`config.mk`:
```
export PLATFORM = asap7
export DESIGN_NAME = mem_port_arbiter_flat
export DESIGN_NICKNAME = d
export VERILOG_FILES = /design/src/rtl/mem_port_arbiter_pkg.sv /design/src/rtl/mem_port_arbiter_if.sv /design/src/rtl/mem_port_arbiter_select.sv /design/src/rtl/mem_port_arbiter.sv /design/src/flat_wrapper.sv
export SDC_FILE = /design/constraint.sdc
export NUM_CORES = 1
export LEC_CHECK = 0
export BUFFER_PORTS_ARGS = -buffer_cell BUFx3_ASAP7_75t_R
export CAP_MARGIN = 20
export CORE_ASPECT_RATIO = 1.4
export CORE_MARGIN = 0.75
export CORE_UTILIZATION = 45
export CORNER = TC
export CTS_CLUSTER_DIAMETER = 15
export DETAILED_ROUTE_END_ITERATION = 6
export PLACE_DENSITY = 0.74
export SYNTH_ARGS = -nofsm -noshare
export SYNTH_HDL_FRONTEND = slang
export SYNTH_SLANG_ARGS = --single-unit
export TNS_END_PERCENT = 5
```
`constraint.sdc`:
```
# times in ps, capacitances in fF
create_clock -name clock -period 305 [get_ports clock]
set_clock_uncertainty 15 [all_clocks]
set_input_delay 15.25 -clock clock [delete_from_list [all_inputs] [get_ports clock]]
set_output_delay 15.25 -clock clock [all_outputs]
set_load 1 [all_outputs]
```
`src/rtl/mem_port_arbiter_pkg.sv`:
```
// cpu_mem_pkg: shared types for the unified-memory port arbiter.
//   arb_state_t   - sequencer states (IDLE, ISSUE, WAIT, RESP)
//   owner_t       - which pipeline port owns the current transaction
//   mem_payload_t - request payload latched at grant time
//   ERR_DATA      - response data returned on a read timeout
package cpu_mem_pkg;

    typedef enum logic [1:0] {
        IDLE  = 2'd0,
        ISSUE = 2'd1,
        WAIT  = 2'd2,
        RESP  = 2'd3
    } arb_state_t;

    typedef enum logic {
        OWN_IF = 1'b0,
        OWN_D  = 1'b1
    } owner_t;

    typedef struct packed {
        logic        we;
        logic [3:0]  be;
        logic [31:0] addr;
        logic [31:0] wdata;
    } mem_payload_t;

    localparam logic [31:0] ERR_DATA = 32'hDEADBEEF;

endpackage

```
`src/rtl/mem_port_arbiter_if.sv`:
```
// mem_port_arbiter_if: bundle of every signal between the arbiter, the
// pipeline's IF/MEM ports and the unified memory.
//   master - arbiter view: takes pipeline requests and memory responses,
//            drives completions, stalls, the memory request and bus_err.
//   slave  - environment view (pipeline + memory), the mirror image.
interface mem_port_arbiter_if;
    // fetch port
    logic        if_req;
    logic [31:0] if_addr;
    logic        if_valid;
    logic [31:0] if_rdata;
    // data port
    logic        d_req;
    logic        d_we;
    logic [3:0]  d_be;
    logic [31:0] d_addr;
    logic [31:0] d_wdata;
    logic        d_valid;
    logic [31:0] d_rdata;
    // pipeline stalls
    logic        stall_if;
    logic        stall_mem;
    // memory side
    logic        mem_req;
    logic        mem_we;
    logic [3:0]  mem_be;
    logic [31:0] mem_addr;
    logic [31:0] mem_wdata;
    logic        mem_ready;
    logic        mem_rvalid;
    logic [31:0] mem_rdata;
    // status
    logic        bus_err;

    modport master (
        input  if_req, if_addr,
        input  d_req, d_we, d_be, d_addr, d_wdata,
        input  mem_ready, mem_rvalid, mem_rdata,
        output if_valid, if_rdata, d_valid, d_rdata,
        output stall_if, stall_mem,
        output mem_req, mem_we, mem_be, mem_addr, mem_wdata,
        output bus_err
    );

    modport slave (
        output if_req, if_addr,
        output d_req, d_we, d_be, d_addr, d_wdata,
        output mem_ready, mem_rvalid, mem_rdata,
        input  if_valid, if_rdata, d_valid, d_rdata,
        input  stall_if, stall_mem,
        input  mem_req, mem_we, mem_be, mem_addr, mem_wdata,
        input  bus_err
    );
endinterface

```
`src/rtl/mem_port_arbiter_select.sv`:
```
// mem_arb_select: picks the owner of the next memory transaction.
// Data wins by default; fetch wins when it is alone or when data has
// already taken MAX_STREAK grants in a row while fetch was waiting.
//   clock, reset - clock and synchronous active-high reset
//   if_req       - fetch request present
//   d_req        - data request present
//   grant        - a transaction is being granted to 'owner' this cycle
//   owner        - combinational winner
module mem_arb_select
    import cpu_mem_pkg::*;
#(
    parameter int MAX_STREAK = 4
) (
    input  logic   clock,
    input  logic   reset,
    input  logic   if_req,
    input  logic   d_req,
    input  logic   grant,
    output owner_t owner
);

    localparam int SW = $clog2(MAX_STREAK + 1);

    // Count of back-to-back data grants taken while fetch was waiting.
    logic [SW-1:0] streak_q;

    always_comb begin
        owner = OWN_D;
        if (if_req && (!d_req || streak_q == SW'(MAX_STREAK)))
            owner = OWN_IF;
    end

    always_ff @(posedge clock) begin
        if (reset) begin
            streak_q <= '0;
        end else if (grant) begin
            if (owner == OWN_IF || !if_req)
                streak_q <= '0;
            else if (streak_q != SW'(MAX_STREAK))
                streak_q <= streak_q + SW'(1);
        end
    end

endmodule

```
`src/rtl/mem_port_arbiter.sv`:
```
// mem_port_arbiter: shares one single-ported memory between instruction
// fetch and data load/store. One transaction in flight at a time.
//   clock, reset - clock and synchronous active-high reset
//   bus          - pipeline ports, stalls, memory port and bus_err
//                  (see mem_port_arbiter_if, master modport)
// Parameters:
//   MAX_STREAK   - data grants allowed while fetch waits before fetch is forced
//   TIMEOUT      - WAIT cycles without mem_rvalid before an error completion (1..255)
module mem_port_arbiter
    import cpu_mem_pkg::*;
#(
    parameter int MAX_STREAK = 4,
    parameter int TIMEOUT    = 255
) (
    input  logic                clock,
    input  logic                reset,
    mem_port_arbiter_if.master  bus
);

    arb_state_t   state_q, state_d;
    owner_t       owner_q, sel_owner;
    mem_payload_t pay_q;
    logic [31:0]  rdata_q;
    logic [7:0]   tmo_q;
    logic         bus_err_q;
    logic         grant;
    logic         resp_if, resp_d;

    mem_arb_select #(.MAX_STREAK(MAX_STREAK)) u_select (
        .clock  (clock),
        .reset  (reset),
        .if_req (bus.if_req),
        .d_req  (bus.d_req),
        .grant  (grant),
        .owner  (sel_owner)
    );

    // State register
    always_ff @(posedge clock) begin
        if (reset) state_q <= IDLE;
        else       state_q <= state_d;
    end

    // Next state
    always_comb begin
        state_d = state_q;
        grant   = 1'b0;
        case (state_q)
            IDLE: begin
                if (bus.if_req || bus.d_req) begin
                    grant   = 1'b1;
                    state_d = ISSUE;
                end
            end
            ISSUE: begin
                // Stores complete on acceptance; reads wait for data.
                if (bus.mem_ready) state_d = pay_q.we ? RESP : WAIT;
            end
            WAIT: begin
                if (bus.mem_rvalid || tmo_q == 8'(TIMEOUT)) state_d = RESP;
            end
            RESP:    state_d = IDLE;
            default: state_d = IDLE;
        endcase
    end

    // Payload, response data, timeout counter and sticky error
    always_ff @(posedge clock) begin
        if (reset) begin
            owner_q   <= OWN_IF;
            pay_q     <= '0;
            rdata_q   <= '0;
            tmo_q     <= '0;
            bus_err_q <= 1'b0;
        end else begin
            case (state_q)
                IDLE: begin
                    if (grant) begin
                        owner_q <= sel_owner;
                        if (sel_owner == OWN_IF)
                            pay_q <= '{we: 1'b0, be: 4'hF, addr: bus.if_addr, wdata: '0};
                        else
                            pay_q <= '{we: bus.d_we, be: bus.d_be, addr: bus.d_addr,
                                       wdata: bus.d_wdata};
                    end
                end
                ISSUE: begin
                    if (bus.mem_ready) begin
                        tmo_q   <= '0;
                        rdata_q <= '0;  // stores respond with zero
                    end
                end
                WAIT: begin
                    // A real response wins over a timeout in the same cycle.
                    if (bus.mem_rvalid) begin
                        rdata_q <= bus.mem_rdata;
                    end else if (tmo_q == 8'(TIMEOUT)) begin
                        rdata_q   <= ERR_DATA;
                        bus_err_q <= 1'b1;
                    end else begin
                        tmo_q <= tmo_q + 8'd1;
                    end
                end
                default: ;
            endcase
        end
    end

    assign resp_if = (state_q == RESP) && (owner_q == OWN_IF);
    assign resp_d  = (state_q == RESP) && (owner_q == OWN_D);

    assign bus.if_valid  = resp_if;
    assign bus.if_rdata  = resp_if ? rdata_q : '0;
    assign bus.d_valid   = resp_d;
    assign bus.d_rdata   = resp_d ? rdata_q : '0;

    // Stalls depend only on request and the registered completion pulse.
    assign bus.stall_if  = bus.if_req && !resp_if;
    assign bus.stall_mem = bus.d_req && !resp_d;

    assign bus.mem_req   = (state_q == ISSUE);
    assign bus.mem_we    = pay_q.we;
    assign bus.mem_be    = pay_q.be;
    assign bus.mem_addr  = pay_q.addr;
    assign bus.mem_wdata = pay_q.wdata;
    assign bus.bus_err   = bus_err_q;

endmodule

```
`src/flat_wrapper.sv`:
```
// flat-port wrapper written by rule: the top's interface ports become plain ports
module mem_port_arbiter_flat import cpu_mem_pkg::*;
#(
    parameter int MAX_STREAK = 4,
    parameter int TIMEOUT    = 255
)
  (clock, reset, bus_if_req, bus_if_addr, bus_d_req, bus_d_we, bus_d_be, bus_d_addr, bus_d_wdata, bus_mem_ready, bus_mem_rvalid, bus_mem_rdata, bus_if_valid, bus_if_rdata, bus_d_valid, bus_d_rdata, bus_stall_if, bus_stall_mem, bus_mem_req, bus_mem_we, bus_mem_be, bus_mem_addr, bus_mem_wdata, bus_bus_err);
  mem_port_arbiter_if bus_i ();
  input  logic clock;
  input  logic reset;
  input wire logic [$bits(bus_i.if_req)-1:0] bus_if_req;
  input wire logic [$bits(bus_i.if_addr)-1:0] bus_if_addr;
  input wire logic [$bits(bus_i.d_req)-1:0] bus_d_req;
  input wire logic [$bits(bus_i.d_we)-1:0] bus_d_we;
  input wire logic [$bits(bus_i.d_be)-1:0] bus_d_be;
  input wire logic [$bits(bus_i.d_addr)-1:0] bus_d_addr;
  input wire logic [$bits(bus_i.d_wdata)-1:0] bus_d_wdata;
  input wire logic [$bits(bus_i.mem_ready)-1:0] bus_mem_ready;
  input wire logic [$bits(bus_i.mem_rvalid)-1:0] bus_mem_rvalid;
  input wire logic [$bits(bus_i.mem_rdata)-1:0] bus_mem_rdata;
  output wire logic [$bits(bus_i.if_valid)-1:0] bus_if_valid;
  output wire logic [$bits(bus_i.if_rdata)-1:0] bus_if_rdata;
  output wire logic [$bits(bus_i.d_valid)-1:0] bus_d_valid;
  output wire logic [$bits(bus_i.d_rdata)-1:0] bus_d_rdata;
  output wire logic [$bits(bus_i.stall_if)-1:0] bus_stall_if;
  output wire logic [$bits(bus_i.stall_mem)-1:0] bus_stall_mem;
  output wire logic [$bits(bus_i.mem_req)-1:0] bus_mem_req;
  output wire logic [$bits(bus_i.mem_we)-1:0] bus_mem_we;
  output wire logic [$bits(bus_i.mem_be)-1:0] bus_mem_be;
  output wire logic [$bits(bus_i.mem_addr)-1:0] bus_mem_addr;
  output wire logic [$bits(bus_i.mem_wdata)-1:0] bus_mem_wdata;
  output wire logic [$bits(bus_i.bus_err)-1:0] bus_bus_err;
  assign bus_i.if_req = bus_if_req;
  assign bus_i.if_addr = bus_if_addr;
  assign bus_i.d_req = bus_d_req;
  assign bus_i.d_we = bus_d_we;
  assign bus_i.d_be = bus_d_be;
  assign bus_i.d_addr = bus_d_addr;
  assign bus_i.d_wdata = bus_d_wdata;
  assign bus_i.mem_ready = bus_mem_ready;
  assign bus_i.mem_rvalid = bus_mem_rvalid;
  assign bus_i.mem_rdata = bus_mem_rdata;
  assign bus_if_valid = bus_i.if_valid;
  assign bus_if_rdata = bus_i.if_rdata;
  assign bus_d_valid = bus_i.d_valid;
  assign bus_d_rdata = bus_i.d_rdata;
  assign bus_stall_if = bus_i.stall_if;
  assign bus_stall_mem = bus_i.stall_mem;
  assign bus_mem_req = bus_i.mem_req;
  assign bus_mem_we = bus_i.mem_we;
  assign bus_mem_be = bus_i.mem_be;
  assign bus_mem_addr = bus_i.mem_addr;
  assign bus_mem_wdata = bus_i.mem_wdata;
  assign bus_bus_err = bus_i.bus_err;
  mem_port_arbiter #(.MAX_STREAK(MAX_STREAK), .TIMEOUT(TIMEOUT)) u_core (.clock(clock), .reset(reset), .bus(bus_i));
endmodule
```
==> run metrics, run 1 <==
Routed WL per cell=2.063 um; Sum Neg Setup Slack=-129.0 ps; top_reg_cell synth=DFFHQNx1; post-route design area=155.2 sq um; Clock Tree Buf Depth=2; crit path kind=flip-flop to flip-flop; Num CTS Buffers=17; max_cap viols=0; HP Class=input pin to flip-flop; failing checks=negative setup slack; vias in the first global route=9339; Final Cycle Share=103.3%; CTS tree=done; IO buf count=277; top-count cell post-synth=OA21x2; post-synth net total=992; CP Launch Type=flip-flop; cell count after synthesis=853; worst hold path startpoint=bus_mem_rvalid; M4 Use GR=5.817%; M3 GRT Util=25.98%; Die X=14.07 um; CTS Sinks=116; Die Y=19.10 um; nets@finish=1572; Antenna diodes=0; M2 GRT Util=25.26%; Vias=10810; synthesized cell area=99.52 sq um; RR Startpoint=u_core.state_q[1]$_SDFFE_PP0P_; Fmax=3.173 GHz; area leader, netlist=DFFHQNx1; most used routing layer=M3; largest net degree at the start of global routing=53; Crit Path Max Fanout=20; FF+latch count, synth=116; Worst-Skew Late Latency=83 ps; ys async rst share=0%; clock period minus worst slack=315.2 ps; crit path from=u_core.state_q[1]$_SDFFE_PP0P_; pre-CTS WS=28.67 ps; Arr. time, crit path=375 ps; GPL Wtd Cong=0.5655; drt pass-1 iters=6; area growth from synthesis to layout=55.95%; Worst Tran Pin Value=118.7 ps; ranking of synthesized cells by area=DFFHQNx1, OA21x2, OA211x2, NOR2x1, BUFx2; H-tree Lvls=4; Hold Vio Cnt, Final=0; Max transition margin=62.92%; synthesized area per cell=0.1167 sq um; Starting DRT DRC Count=258; synth cell count leaders=OA21x2, INVx1, DFFHQNx1; Final Setup Violations=38; Peak VDD IR=4.396 mV; row count=64; total global routing track utilization=12.41%; Vias/cell=6.883; share of cells above drive strength 1=67.15%; Syn. warnings=1; final design utilization=71.69%; outcome=complete, but fails checks; worst path required time=364 ps; leakage=162.6 nW; final worst setup slack=-10.18 ps; CTS root buffer=BUFx4; sequential cell area fraction in the yosys report=33.99%; Initial Utilization=45.97%; PwrDens=9272 nW/um^2; residual DRC count=0; top cell type's share of synthesized area=33.99%; Detail Route Antenna Nets=0; hpwl dp=1.716 mm; I/O pin cnt=278; DIE AREA=268.6 sq um; Setup crit end kind=flip-flop; first-pass GRT wire length=4.358 mm; max-slew violation count=0; Netlist cell types=26; fill count=958; dpl cell area=124.0 sq um; final WL=3.241 mm; Core Box Area=216.5 sq um; RSZ-0062 raised after global routing=true; grt ovf=0; clock-pin slew on the worst setup and hold paths=13 ps
[layout by cell type (no fill, tap or decap), types with 2 or more instances in the layout]
cell type,n
OR2x2,34
AND4x1,36
BUFx10,24
OA21x2,127
BUFx2,342
AOI21x1,3
OR4x1,36
NOR2x1,102
BUFx4f,7
AND2x2,6
BUFx4,2
INVx1,119
AO32x1,24
AND5x1,2
INVx2,2
OA211x2,105
BUFx3,294
OR3x1,5
OR5x1,2
AO21x1,8
BUFx6f,15
DFFHQNx1,115
AO221x1,10
INVx3,2
OR3x2,2
AND3x1,5
OAI21x1,3
NAND2x1,4
[report_power, final]
| group | internal, W | switching (W) |
|---|---|---|
| Combinational | 0.000233 | 0.000174 |
| Sequential | 0.000504 | 0.0000201 |
| Clock | 0.000325 | 0.000182 |
| Total | 0.00106 | 0.000377 |
[sequential cells by signal, summed over array words and instances, names as in the netlist]
signal                    flops
u_core.bus.mem_we             1
u_core.rdata_q               32
u_core.bus.bus_err            1
u_core.tmo_q                  8
u_core.state_q                2
u_core.bus.mem_wdata         32
u_core.owner_q                1
u_core.u_select.streak_q      3
u_core.bus.mem_addr          32
u_core.bus.mem_be             4
[layer usage]
layer,vias up,routed length (um),share of wire [%]
M1,4136,-,-
M2,5505,999,31
M3,1015,1680,52
M4,157,458,14
M5,0,103,3.2
M6,0,0,0
M7,-,0,0
[per-stage QoR]
step                       power, W  hold WS [ps]  instances
after floorplan           0.0007526         20.14        853
after global placement    0.0008504         20.81       1194
after detailed placement  0.0008510         21.56       1194
after CTS                  0.001405        -33.59       1476
after global routing       0.001470       -0.1729       1571
final                      0.001439         3.043       1571
[cell families after synthesis]
kind of cell           share of synthesized area (%)
AO/OA/AOI/OAI                                  31.16
AND/OR/NAND/NOR                                22.18
buffers and inverters                          12.51
flip-flops                                     33.99
XOR/XNOR                                      0.1611
[critical path: stages (launching register included)]
cell      delay [ps]
DFFHQNx1          55
BUFx3             24
BUFx4f            21
AND2x2            24
OAI21x1           25
BUFx10            37
OR4x1             43
BUFx2             22
OA211x2           35
[path summary, 6_finish.rpt]
check	endpoint	slack, ps	cells past startpoint
setup / recovery	u_core.bus.mem_addr[9]$_SDFFE_PP0P_	-10	8
hold / removal	u_core.rdata_q[29]$_SDFFE_PP0P_	3	4
setup reg to reg	u_core.bus.mem_addr[9]$_SDFFE_PP0P_	-10	8
hold reg to reg	u_core.bus.mem_wdata[12]$_SDFFE_PP0P_	62	2
[area by class of cell]
type	instances	area, sq um	area share [%]
Multi-Input combinational cell	520	53.41	34.41
Sequential cell	116	33.84	21.80
Clock inverter	1	0.07290	0.04697
Timing Repair Buffer	656	53.80	34.66
Inverter	122	5.395	3.476
Clock buffer	28	4.957	3.194
Tap cell	128	3.732	2.405
[what timing repair did]
| action | 4_1_cts | 5_1_grt |
|---|---|---|
| hold endpoints to repair | 113 | 42 |
| setup buffers | 3 | 0 |
| hold buffers | 248 | 91 |
| setup endpoints to repair | 68 | 106 |
| cloned | 2 | 4 |
| gates resized for setup | 10 | 14 |
| pin swaps | 0 | 3 |
(Power assumes the default switching activity.)
==> inputs of run 2 (changes only) <==
--- a/config.mk
+++ b/config.mk
@@ -9,12 +9,14 @@
 export CAP_MARGIN = 20
 export CORE_ASPECT_RATIO = 1.4
 export CORE_MARGIN = 0.75
-export CORE_UTILIZATION = 45
+export CORE_UTILIZATION = 38
 export CORNER = TC
 export CTS_CLUSTER_DIAMETER = 15
 export DETAILED_ROUTE_END_ITERATION = 6
-export PLACE_DENSITY = 0.74
+export PLACE_DENSITY = 0.66
 export SYNTH_ARGS = -nofsm -noshare
 export SYNTH_HDL_FRONTEND = slang
+export SYNTH_HIERARCHICAL = 1
+export SYNTH_MINIMUM_KEEP_SIZE = 0
 export SYNTH_SLANG_ARGS = --single-unit
 export TNS_END_PERCENT = 5
==> run 2 against run 1 <==
The run still ends with negative setup slack unresolved. First-iteration DRC count is 33% lower. Synthesized cell count is 16% lower. Maximum frequency is 2.1% lower. Setup slack worse by 6.9 ps. Global-route usage is 2.1 points lower. Area after synthesis is 14% lower. Critical path type unchanged. Highest routed layer unchanged.
==> run metrics, run 2 <==
Vias/cell=5.906; H-tree Lvls=4; Tot Pwr=0.001541 W; CP Launch Type=flip-flop; crit path buf inv count=3; largest net degree at the start of global routing=88; ranking of synthesized cells by area=DFFHQNx1, NOR2x1, OA211x2, AO21x1, AND2x2; Fmax=3.105 GHz; total global routing track utilization=10.26%; worst path required time=364 ps; Initial Utilization=38.64%; drt pass-1 iters=4; multi-input logic area=43.01 sq um; sequential cell area fraction in the yosys report=39.31%; DIE AREA=274.5 sq um; HP Class=input pin to flip-flop; RSZ-0062 raised after global routing=true; cell count after synthesis=718; setup slack, reg-to-reg=-17 ps; Starting DRT DRC Count=172; sequential cell area=33.83 sq um; ys async rst share=0%; Final Cycle Share=105.6%; simple-gate share of the synthesized area=25.60%; leakage=152.8 nW; crit path kind=flip-flop to flip-flop; max-slew violation count=0; Core Box Area=222.7 sq um; Die X=14.22 um; share of cells above drive strength 1=64.91%; clock period minus worst slack=322.1 ps; most frequent cells in the layout=BUFx2, BUFx3, DFFHQNx1, INVx1, NOR2x1; area growth from synthesis to layout=72.59%; hpwl dp=1.552 mm; GPL Wtd Cong=0.5488; final WL=2.592 mm; CTS Sinks=116; fill count=1053; Clock Tree Buf Depth=2; Antenna diodes=0; critical path's largest stage delay=55 ps; max_cap viols=0; post-synthesis xor/xnor area fraction=0.3728%; clock-pin slew on the worst setup and hold paths=15 ps; Detail Route Antenna Nets=0; grt ovf=0; first-pass GRT wire length=3.599 mm; reg2reg end=u_core/bus.mem_be[3]$_SDFFE_PP0P_; CTS tree=done; Worst Tran Pin Value=167.4 ps; Arr. time, crit path=381 ps; sequence of cells on the critical path=INVx1, OR3x2, BUFx16f, OR3x1, BUFx2, OA211x2; Worst-Skew Late Latency=82 ps; CP delay by family, top=simple AND/OR/NAND/NOR gates; CTS root buffer=BUFx4; synthesized area per cell=0.1198 sq um; top-count cell post-synth=DFFHQNx1; synthesized cell area=86.05 sq um; Reg2Reg Depth=6; Vias=8930; outcome=complete, but fails checks; Hold Path End=u_core/owner_q$_SDFFE_PP0P_; I/O pin cnt=278; Crit Path Max Fanout=87; worst hold path startpoint=bus_d_req; synth cell count leaders=DFFHQNx1, INVx1, NOR2x1; vias in the first global route=7952; failing checks=negative setup slack; nets@finish=1508; Die Y=19.31 um; top cell type's share of synthesized area=39.31%; residual DRC count=0; commonest non-fill, non-tap cell in the layout=BUFx2; top_reg_cell synth=DFFHQNx1; largest family of logic cells by synthesized area=simple AND/OR/NAND/NOR gates; row count=65; PwrDens=10380 nW/um^2; Hold Vio Cnt, Final=0; FF+latch count, synth=116; IO buf count=277; Num CTS Buffers=17; Routed WL per cell=1.714 um; final worst setup slack=-17.07 ps; Netlist cell types=31; Final Setup Violations=76; CP max-delay cell=DFFHQNx1; Setup crit end kind=flip-flop; fraction of the mapped netlist area in adder cells=0%; Sum Neg Setup Slack=-650.2 ps; Max transition margin=47.69%; hold depth=6; Peak VDD IR=5.877 mV; Syn. warnings=34; RR Startpoint=u_core/state_q[1]$_SDFFE_PP0P_; pre-CTS WS=24.02 ps; post-synth net total=857; post-synthesis compound-gate area fraction=23.89%; area leader, netlist=DFFHQNx1
==> run 2: final cells by class <==
type / instances / area share [%]
Tap cell: 130 / 2.553
Multi-Input combinational cell: 436 / 28.96
Sequential cell: 116 / 22.78
Inverter: 108 / 3.250
Clock buffer: 25 / 4.035
Timing Repair Buffer: 690 / 37.80
Clock inverter: 7 / 0.6283
==> run 2: worst max-delay path by stage <==
stage	to	cells after the start	slack, ps	start
global placement	u_core/bus.mem_be[3]$_SDFFE_PP0P_	5	13	u_core/state_q[1]$_SDFFE_PP0P_
CTS	bus_d_rdata[7]	5	-17	u_core/state_q[0]$_SDFFE_PP0P_
finish	u_core/bus.mem_be[3]$_SDFFE_PP0P_	6	-17	u_core/state_q[1]$_SDFFE_PP0P_
global route	bus_stall_mem	5	-23	u_core/state_q[0]$_SDFFE_PP0P_
detailed placement	u_core/bus.mem_wdata[19]$_SDFFE_PP0P_	7	24	u_core/u_select/streak_q[1]$_SDFFE_PP0P_
floorplan	u_core/u_select/streak_q[2]$_SDFFE_PP0P_	8	6	u_core/state_q[1]$_SDFFE_PP0P_
==> run 2: per-layer routing <==
layer | share of wire, % | vias to the layer above | track usage [%] | wire (um)
M6 | 0 | 0 | 0 | 0
M3 | 52 | 562 | 21.93 | 1342
M7 | 0 | - | 0 | 0
M4 | 10 | 149 | 4.127 | 265
M5 | 4.8 | 0 | 3.875 | 125
M1 | - | 3654 | - | -
M2 | 33 | 4565 | 19.93 | 858
==> run 2: cells by family after synthesis <==
| logic type | after synthesis |
|---|---|
| xor+xnor | 2 |
| flops | 116 |
| buf+inv | 166 |
| compound gates | 184 |
| simple gates | 250 |
==> run 2: worst min-delay path, cell delays in order <==
cell     delay (ps)
BUFx3            18
OAI21x1           8
NAND2x1          11
INVx1            17
NAND2x1          10
OA211x2          32
==> run 2: power by group <==
part	leakage (nW)	internal, W	switching (W)
combinational	117	0.000223	0.000151
sequential	25.9	0.000498	0.0000184
clock	10.1	0.000432	0.000218
==> run 2: metrics by stage <==
stage | util (%) | hold WS, ps | cell area (sq um) | instances
6_report | 66.68 | 1.842 | 148.5 | 1512
4_1_cts | 61.45 | -45.40 | 136.9 | 1357
5_1_grt | 66.68 | 0.4811 | 148.5 | 1512
2_1_floorplan | - | 13.02 | 86.05 | 718
3_5_place_dp | 50.47 | 28.10 | 112.4 | 1092
3_3_place_gp | 50.47 | 27.60 | 112.4 | 1092
==> run 2: what timing repair did <==
| action | in CTS | in global routing |
|---|---|---|
| setup buffers | 1 | 0 |
| cloned | 4 | 0 |
| endpoints found under the setup margin | 68 | 109 |
| pin swaps | 2 | 2 |
| hold buffers | 228 | 155 |
| resized for setup | 17 | 8 |
| endpoints found under the hold margin | 109 | 69 |
==> inputs of run 3 (changes only) <==
--- a/config.mk
+++ b/config.mk
@@ -5,15 +5,15 @@
 export SDC_FILE = /design/constraint.sdc
 export NUM_CORES = 1
 export LEC_CHECK = 0
-export BUFFER_PORTS_ARGS = -buffer_cell BUFx3_ASAP7_75t_R
+export BUFFER_PORTS_ARGS = -buffer_cell BUFx4_ASAP7_75t_R
 export CAP_MARGIN = 20
 export CORE_ASPECT_RATIO = 1.4
 export CORE_MARGIN = 0.75
-export CORE_UTILIZATION = 38
+export CORE_UTILIZATION = 50
 export CORNER = TC
 export CTS_CLUSTER_DIAMETER = 15
 export DETAILED_ROUTE_END_ITERATION = 6
-export PLACE_DENSITY = 0.66
+export PLACE_DENSITY = 0.82
 export SYNTH_ARGS = -nofsm -noshare
 export SYNTH_HDL_FRONTEND = slang
 export SYNTH_HIERARCHICAL = 1
==> run 3 against run 2 <==
The run still ends with negative setup slack unresolved. Register-to-register slack got worse by 14 ps. First-iteration DRC count fell by 10%. Combinational power fell by 4%. Maximum frequency fell by 4.3%. Routed wire length fell by 0.35%. Clock power fell by 14%. Global-route usage rose by 3.4 points. Utilization rose by 17 points. Highest routed layer unchanged. Die area fell by 22%. Total power fell by 6.8%.
==> run metrics, run 3 (synthesis results as in run 2) <==
GPL Wtd Cong=0.5525; crit path kind=flip-flop to flip-flop; Setup crit end kind=flip-flop; nets@finish=1394; Worst-Skew Late Latency=81 ps; row count=57; CP Launch Type=flip-flop; pre-CTS WS=20.73 ps; CTS tree=done; DIE AREA=214.3 sq um; failing checks=negative setup slack; placed cells=1073; Clock Tree Buf Depth=2; Routed WL per cell=1.870 um; H-tree Lvls=4; Die X=12.59 um; Arr. time, crit path=395 ps; Initial Utilization=50.51%; Hold Vio Cnt, Final=0; final WL=2.583 mm; max-slew violation count=0; CTS Sinks=116; Num CTS Buffers=17; IO buf count=277; commonest non-fill, non-tap cell in the layout=BUFx2; CTS root buffer=BUFx4; Vias=8670; Worst Tran Pin Value=225.4 ps; PwrDens=10050 nW/um^2; Max transition margin=29.55%; Antenna diodes=0; Die Y=17.02 um; RSZ-0062 raised after global routing=true; Crit Path Max Fanout=87; total global routing track utilization=13.62%; leakage=149.3 nW; Starting DRT DRC Count=154; Final Setup Violations=82; Peak VDD IR=5.843 mV; Non-Filler Instances=1381; first-pass GRT wire length=3.840 mm; clock-pin slew on the worst setup and hold paths=14 ps; share of cells above drive strength 1=61.56%; drt pass-1 iters=4; Final Cycle Share=110.3%; max_cap viols=0; largest net degree at the start of global routing=88; clock period minus worst slack=336.5 ps; worst path required time=364 ps; area growth from synthesis to layout=66.03%; outcome=complete, but fails checks; Detail Route Antenna Nets=0; vias in the first global route=8182; hpwl dp=1.474 mm; residual DRC count=0; Fmax=2.972 GHz; I/O pin cnt=278; most frequent cells in the layout=BUFx2, BUFx4, DFFHQNx1, INVx1, NOR2x1; Vias/cell=6.278; HP Class=input pin to flip-flop; grt ovf=0; Core Box Area=170.4 sq um; final worst setup slack=-31.46 ps
==> run 3: changes by cell type in the layout (fill, tap and decap cells not counted), moves of 3 or more <==
cell	previous run	this run
BUFx4	2	265
BUFx4f	2	17
BUFx3	292	20
INVx5	3	0
BUFx2	383	266
BUFx24	5	2
INVx3	2	5
==> run 3: cell type report <==
type	count	area, sq um
Timing Repair Buffer	576	52.15
Multi-Input combinational cell	436	43.05
Sequential cell	116	33.83
Fill cell	588	27.50
Clock buffer	27	5.395
Inverter	108	4.826
Tap cell	114	3.324
Clock inverter	4	0.2916
==> run 3: metal layers <==
| metal | wire (um) | vias to the layer above | global-route usage [%] |
|---|---|---|---|
| M7 | 0 | - | 0 |
| M5 | 149 | 0 | 5.347 |
| M6 | 0 | 0 | 0 |
| M2 | 798 | 4422 | 25.93 |
| M3 | 1363 | 662 | 29.97 |
| M1 | - | 3425 | - |
| M4 | 271 | 161 | 4.949 |
==> run 3: path summary, 6_finish.rpt <==
| path | start | endpoint | slack [ps] | cells past startpoint |
|---|---|---|---|---|
| worst min-delay path | bus_if_addr[31] | u_core/bus.mem_addr[31]$_SDFFE_PP0P_ | 1 | 6 |
| worst max register to register | u_core/state_q[0]$_SDFFE_PP0P_ | u_core/bus.mem_be[2]$_SDFFE_PP0P_ | -31 | 6 |
| worst max-delay path | u_core/state_q[0]$_SDFFE_PP0P_ | u_core/bus.mem_be[2]$_SDFFE_PP0P_ | -31 | 6 |
| worst min register to register | u_core/bus.mem_addr[10]$_SDFFE_PP0P_ | u_core/bus.mem_addr[10]$_SDFFE_PP0P_ | 44 | 1 |
==> run 3: power by group <==
group | internal (W) | switching (W) | total [W]
sequential | 0.000499 | 0.0000195 | 0.000519
combinational | 0.000217 | 0.000144 | 0.000360
clock | 0.000366 | 0.000191 | 0.000557
==> run 3: timing repair <==
| action | CTS | global route |
|---|---|---|
| setup buffers | 3 | 0 |
| endpoints found under the setup margin | 68 | 75 |
| endpoints found under the hold margin | 107 | 33 |
| gates resized for setup | 28 | 13 |
| hold buffers | 225 | 45 |
| pin swaps | 1 | 1 |
| gates cloned | 4 | 0 |
==> run 3: stage by stage <==
stage          power (W)  TNS (ps)  utilization, %  cell area [sq um]  hold WS [ps]
4_1_cts         0.001417    -197.3           81.73              139.2        -23.57
6_report        0.001436    -660.4           83.86              142.9         1.479
2_1_floorplan  0.0007015         0               -              86.05         13.02
3_5_place_dp   0.0008117         0           67.92              115.7         37.88
3_3_place_gp   0.0008107         0           67.92              115.7         37.72
5_1_grt         0.001468    -776.8           83.86              142.9        0.2669
==> run 3: critical path: stages (launching register included) <==
cell	delay, ps
DFFHQNx1	54
BUFx3	23
INVx4	8
OR3x1	39
BUFx10	35
OR3x1	51
OA211x2	36
